**config.mk**
```make
export PLATFORM = ihp-sg13g2
export DESIGN_NAME = serial_subtractor
export DESIGN_NICKNAME = d
export VERILOG_FILES = /design/src/rtl/serial_sub_pkg.sv /design/src/rtl/fs_bit_cell.sv /design/src/rtl/serial_subtractor.sv
export SDC_FILE = /design/constraint.sdc
export NUM_CORES = 1
export LEC_CHECK = 0
export ABC_CLOCK_PERIOD_IN_PS = 1900
export BUFFER_PORTS_ARGS = -buffer_cell sg13g2_buf_2
export CORE_MARGIN = 20
export CORE_UTILIZATION = 59
export DETAILED_ROUTE_END_ITERATION = 10
export PLACE_DENSITY_LB_ADDON = 0.2
export SLEW_MARGIN = 20
export SYNTH_ARGS = -nofsm -noshare
export SYNTH_HDL_FRONTEND = slang
export SYNTH_SLANG_ARGS = --single-unit
```
**constraint.sdc**
```tcl
create_clock -name clk -period 1.9 [get_ports clk]
set_input_delay 0.57 -clock clk [delete_from_list [all_inputs] [get_ports clk]]
set_output_delay 0.57 -clock clk [all_outputs]
set_load 0.005 [all_outputs]
```
**src/rtl/serial_sub_pkg.sv**
```systemverilog
// Shared types and defaults for the bit-serial subtractor.
// FSM state encoding and default operand width.
package serial_sub_pkg;

  typedef enum logic [1:0] {
    ST_IDLE,
    ST_RUN,
    ST_DONE
  } state_t;

  localparam int SS_WIDTH = 8;

endpackage

```
**src/rtl/fs_bit_cell.sv**
```systemverilog
// One-bit full subtractor: d = x - y - bin, with borrow out.
// Purely combinational; the caller registers the borrow.
module fs_bit_cell (
  input  logic x,
  input  logic y,
  input  logic bin,
  output logic d,
  output logic bout
);

  logic w_xy;

  assign w_xy = x ^ y;
  assign d    = w_xy ^ bin;
  assign bout = (~x & y) | (~w_xy & bin);

endmodule

```
**src/rtl/serial_subtractor.sv**
```systemverilog
// Bit-serial a - b, LSB first, one bit per clock with a registered borrow.
// Optional two's-complement overflow output under SERIAL_SUB_OVERFLOW_EN.
module serial_subtractor
  import serial_sub_pkg::*;
#(
  parameter int WIDTH = SS_WIDTH
) (
  input  logic             clk,
  input  logic             rst_n,
  input  logic             start,
  input  logic [WIDTH-1:0] a,
  input  logic [WIDTH-1:0] b,
  output logic             busy,
  output logic             done,
  output logic [WIDTH-1:0] diff,
  output logic             borrow_out
`ifdef SERIAL_SUB_OVERFLOW_EN
  ,
  output logic             ovf
`endif
);

  localparam int CNT_W = $clog2(WIDTH);
  localparam logic [CNT_W-1:0] LAST = CNT_W'(WIDTH - 1);

  state_t           r_state;
  logic [WIDTH-1:0] r_a;
  logic [WIDTH-1:0] r_b;
  logic [WIDTH-1:0] r_res;
  logic [WIDTH-1:0] r_diff;
  logic             r_borrow;
  logic             r_bout;
  logic [CNT_W-1:0] r_cnt;
  logic             w_d;
  logic             w_bo;
  logic             w_load;
  logic [WIDTH-1:0] w_res_next;

  fs_bit_cell u_cell (
    .x    (r_a[0]),
    .y    (r_b[0]),
    .bin  (r_borrow),
    .d    (w_d),
    .bout (w_bo)
  );

  assign w_load     = start & (r_state != ST_RUN);
  assign w_res_next = {w_d, r_res[WIDTH-1:1]};

  always_ff @(posedge clk or negedge rst_n) begin
    if (!rst_n) begin
      r_state  <= ST_IDLE;
      r_a      <= '0;
      r_b      <= '0;
      r_res    <= '0;
      r_diff   <= '0;
      r_borrow <= 1'b0;
      r_bout   <= 1'b0;
      r_cnt    <= '0;
    end else begin
      unique case (r_state)
        ST_IDLE, ST_DONE: begin
          if (w_load) begin
            r_a      <= a;
            r_b      <= b;
            r_res    <= '0;
            r_borrow <= 1'b0;
            r_cnt    <= '0;
            r_state  <= ST_RUN;
          end else begin
            r_state  <= ST_IDLE;
          end
        end
        ST_RUN: begin
          r_a      <= r_a >> 1;
          r_b      <= r_b >> 1;
          r_res    <= w_res_next;
          r_borrow <= w_bo;
          r_cnt    <= r_cnt + 1'b1;
          if (r_cnt == LAST) begin
            r_diff  <= w_res_next;
            r_bout  <= w_bo;
            r_state <= ST_DONE;
          end
        end
        default: r_state <= ST_IDLE;
      endcase
    end
  end

`ifdef SERIAL_SUB_OVERFLOW_EN
  logic r_am;
  logic r_bm;
  logic r_ovf;

  // The final cell output is the result MSB, so ovf can land with diff.
  always_ff @(posedge clk or negedge rst_n) begin
    if (!rst_n) begin
      r_am  <= 1'b0;
      r_bm  <= 1'b0;
      r_ovf <= 1'b0;
    end else begin
      if (w_load) begin
        r_am <= a[WIDTH-1];
        r_bm <= b[WIDTH-1];
      end
      if (r_state == ST_RUN && r_cnt == LAST) begin
        r_ovf <= (r_am ^ r_bm) & (r_am ^ w_d);
      end
    end
  end

  assign ovf = r_ovf;
`endif

  assign busy       = (r_state == ST_RUN);
  assign done       = (r_state == ST_DONE);
  assign diff       = r_diff;
  assign borrow_out = r_bout;

endmodule

```
==> results.json <==
{
  "status": "finished clean",
  "synth.avg_cell_area_um2": 23.38,
  "drv_fanout": 0,
  "fp.dieW_um": 112.3,
  "rows": 18,
  "yosys_warnings": 1,
  "min_period_ns": 1.399,
  "antenna_cells": 0,
  "die_y_um": 112.3,
  "worst_pin_slew_ns": 0.2603,
  "r2r-start": "r_state[1]$_DFFE_PN0P_",
  "cp_max_fo": 8,
  "vias_per_cell": 6.151,
  "layout.cells.non_filler": 179,
  "worstSkewPairLatency_ns": 0.21,
  "yosysTopAreaCellShare_pct": 60.32,
  "synthToLayoutAreaGrowth_pct": 13.40,
  "synthTopCellsByArea": "dfrbpq_1 (60%), mux2_1 (22%), o21ai_1 (4.1%)",
  "critPathKind": "flop to flop",
  "routed_wl_um": 4834,
  "powerDensity_nw_per_um2": 797.6,
  "port_buffers": 29,
  "tap_cells": 0,
  "r2r_slack_ns": 0.50,
  "start_kind": "flop",
  "setup_tns_ns": 0,
  "placed_cells": 168,
  "grt_start_max_net_pins": 9,
  "drc": 0,
  "p_total_w": 0.002792,
  "finish.utilization_pct": 71.44,
  "cts_tree": "built",
  "synth-seq-area-share_pct": 60.32,
  "dp_slack_ns": 0.4858,
  "r2r-end": "r_b[5]$_DFFE_PN0P_",
  "root_buffer": "buf_4",
  "grt_usage_pct": 5.813,
  "max-slew-margin-rel_pct": 89.62,
  "vias": 1101,
  "max_freq_mhz": 714.8,
  "grt_overflow": 0,
  "ys_ff_latch": 38,
  "cts_hold_buf": 0,
  "grt_pass1_wl_um": 7740,
  "synth_most_common_cell": "dfrbpq_1",
  "synth_top_flop_cell": "dfrbpq_1",
  "place_congestion": 0.4966,
  "grt_pass1_vias": 1199,
  "place_hpwl_um": 3644,
  "leakage_nw": 111.9,
  "drv_slew": 0,
  "netlist_instances": 132,
  "nFillCells": 211,
  "hold_violations": 0,
  "fin_crit_sh_pct": 73.63,
  "rsz0062_at_grt": "no",
  "netlist_area_um2": 3086,
  "antenna_left": 0,
  "cts_buffer_depth": 2,
  "worst_hold_path.endpoint": "r_res[1]$_DFFE_PN0P_",
  "start_util_pct": 63.00,
  "firstDrtPassIters": 4,
  "setup_viol": 0,
  "cts_setup_buffers": 0,
  "htreeDepth": 3,
  "synthDistinctLibCells": 23,
  "ios": 30,
  "reg2reg_depth": 5,
  "ctsResizeCount": 0,
  "cts_buffers": 9,
  "antenna_found_initial": 0,
  "worst_slack_ns": 0.5010,
  "route.metal3.wl_um": 2209,
  "layout-drive-gt1-share_pct": 24.02,
  "finish.net_count": 198,
  "netlist_top_cells_count": "dfrbpq_1 (38), mux2_1 (37), o21ai_1 (14), nand2_1 (8), nand3_1 (6)",
  "core_area_um2": 4899,
  "skew_ns": 0.002379,
  "avgRoutedWirePerCell_um": 27.01,
  "worstPathRequired_ns": 2.00,
  "min_from": "r_res[1]$_DFFE_PN0P_",
  "clkTransAtPathRegs_ns": 0.04,
  "worst-endpoint-arrival_ns": 1.50,
  "wl_metal2_um": 2504,
  "whs_path_depth": 2,
  "syn_nets": 151,
  "end_kind": "flop",
  "vdd_drop_max_v": 0.007557,
  "metal4_length_um": 120,
  "clock-sinks": 38,
  "synth_top_cell_by_area": "dfrbpq_1",
  "hp-class": "flop to flop",
  "drv_cap": 0,
  "dieArea_um2": 12620,
  "drtIter0Drc": 67
}
-- flip-flops by register name, summed over array words and instances (netlist names) --
name and flops:
borrow_out 1, diff 8, r_a 8, r_b 8, r_borrow 1, r_cnt 3, r_res 7, r_state 2
-- worst max path at each step --
stage	slack [ns]	from	end	cells after the start
after floorplan	0.77	start	r_b[0]$_DFFE_PN0P_	4
after global placement	0.52	start	r_res[4]$_DFFE_PN0P_	5
after detailed placement	0.49	start	r_b[7]$_DFFE_PN0P_	5
after CTS	0.51	r_state[1]$_DFFE_PN0P_	r_b[6]$_DFFE_PN0P_	5
after global routing	0.40	r_state[0]$_DFFE_PN0P_	r_b[6]$_DFFE_PN0P_	5
final	0.50	r_state[1]$_DFFE_PN0P_	r_b[5]$_DFFE_PN0P_	5
-- area by class of cell --
| type | count | area, µm² | area share (%) |
|---|---|---|---|
| repair buffers | 42 | 357.4 | 10.21 |
| clock buffers | 9 | 130.6 | 3.733 |
| inverters | 7 | 52.62 | 1.503 |
| multi-input cells | 81 | 1087 | 31.05 |
| flip-flops and latches | 38 | 1862 | 53.19 |
| clock inverters | 2 | 10.89 | 0.3110 |
-- per-stage QoR --
| stage | instance area, µm² | hold WS (ns) |
|---|---|---|
| 6_report | 3500 | 0.2974 |
| 5_1_grt | 3500 | 0.3223 |
| 4_1_cts | 3500 | 0.3025 |
| 3_5_place_dp | 3358 | 0.2912 |
| 3_3_place_gp | 3358 | 0.2849 |
| 2_1_floorplan | 3086 | 0.2664 |
-- power breakdown --
group	total [W]	internal [W]	switching, W
registers	0.00168	0.00155	0.000128
clock network	0.000348	0.000177	0.000171
logic	0.000762	0.000436	0.000326
-- layout by cell type (no fill, tap or decap) --
| master | Yosys | routed |
|---|---|---|
| and3_1 | 1 | 1 |
| mux2_1 | 37 | 37 |
| nand2_2 | 1 | 1 |
| a21oi_1 | 4 | 4 |
| or3_1 | 1 | 1 |
| inv_8 | 1 | 1 |
| inv_2 | 1 | 1 |
| nor2_1 | 1 | 1 |
| buf_2 | 2 | 29 |
| xnor2_1 | 1 | 1 |
| o21ai_1 | 14 | 14 |
| dfrbpq_1 | 38 | 38 |
| nand2_1 | 8 | 8 |
| nand2b_1 | 1 | 1 |
| nand3_1 | 6 | 6 |
| buf_4 | 3 | 9 |
| xor2_1 | 1 | 1 |
| nor2b_1 | 2 | 2 |
| and3_2 | 1 | 1 |
| inv_1 | 5 | 7 |
| nand2b_2 | 1 | 1 |
| buf_1 | 0 | 13 |
| a21o_1 | 1 | 1 |
-- worst max-delay path, cell delays in order, from the launching register on --
cell	delay, ns
dfrbpq_1	0.18
nand2b_1	0.19
buf_1	0.24
buf_1	0.21
buf_1	0.25
mux2_1	0.21
-- kinds of logic after synthesis --
group	Yosys count	share of synthesized area [%]
buffers and inverters	13	4.468
XOR/XNOR	2	0.9406
AO/OA/AOI/OAI	19	5.703
flip-flops	38	60.32
AND/OR/NAND/NOR	23	6.820
multiplexers	37	21.75
-- routing by layer --
layer | vias to the layer above | global-route usage [%] | part of all wire [%]
Metal1 | 588 | - | -
Metal2 | 499 | 14.78 | 52
Metal3 | 14 | 9.204 | 46
Metal4 | 0 | 0 | 2.5
Metal5 | - | 0 | 0
Power figures use the tool's default switching activity.
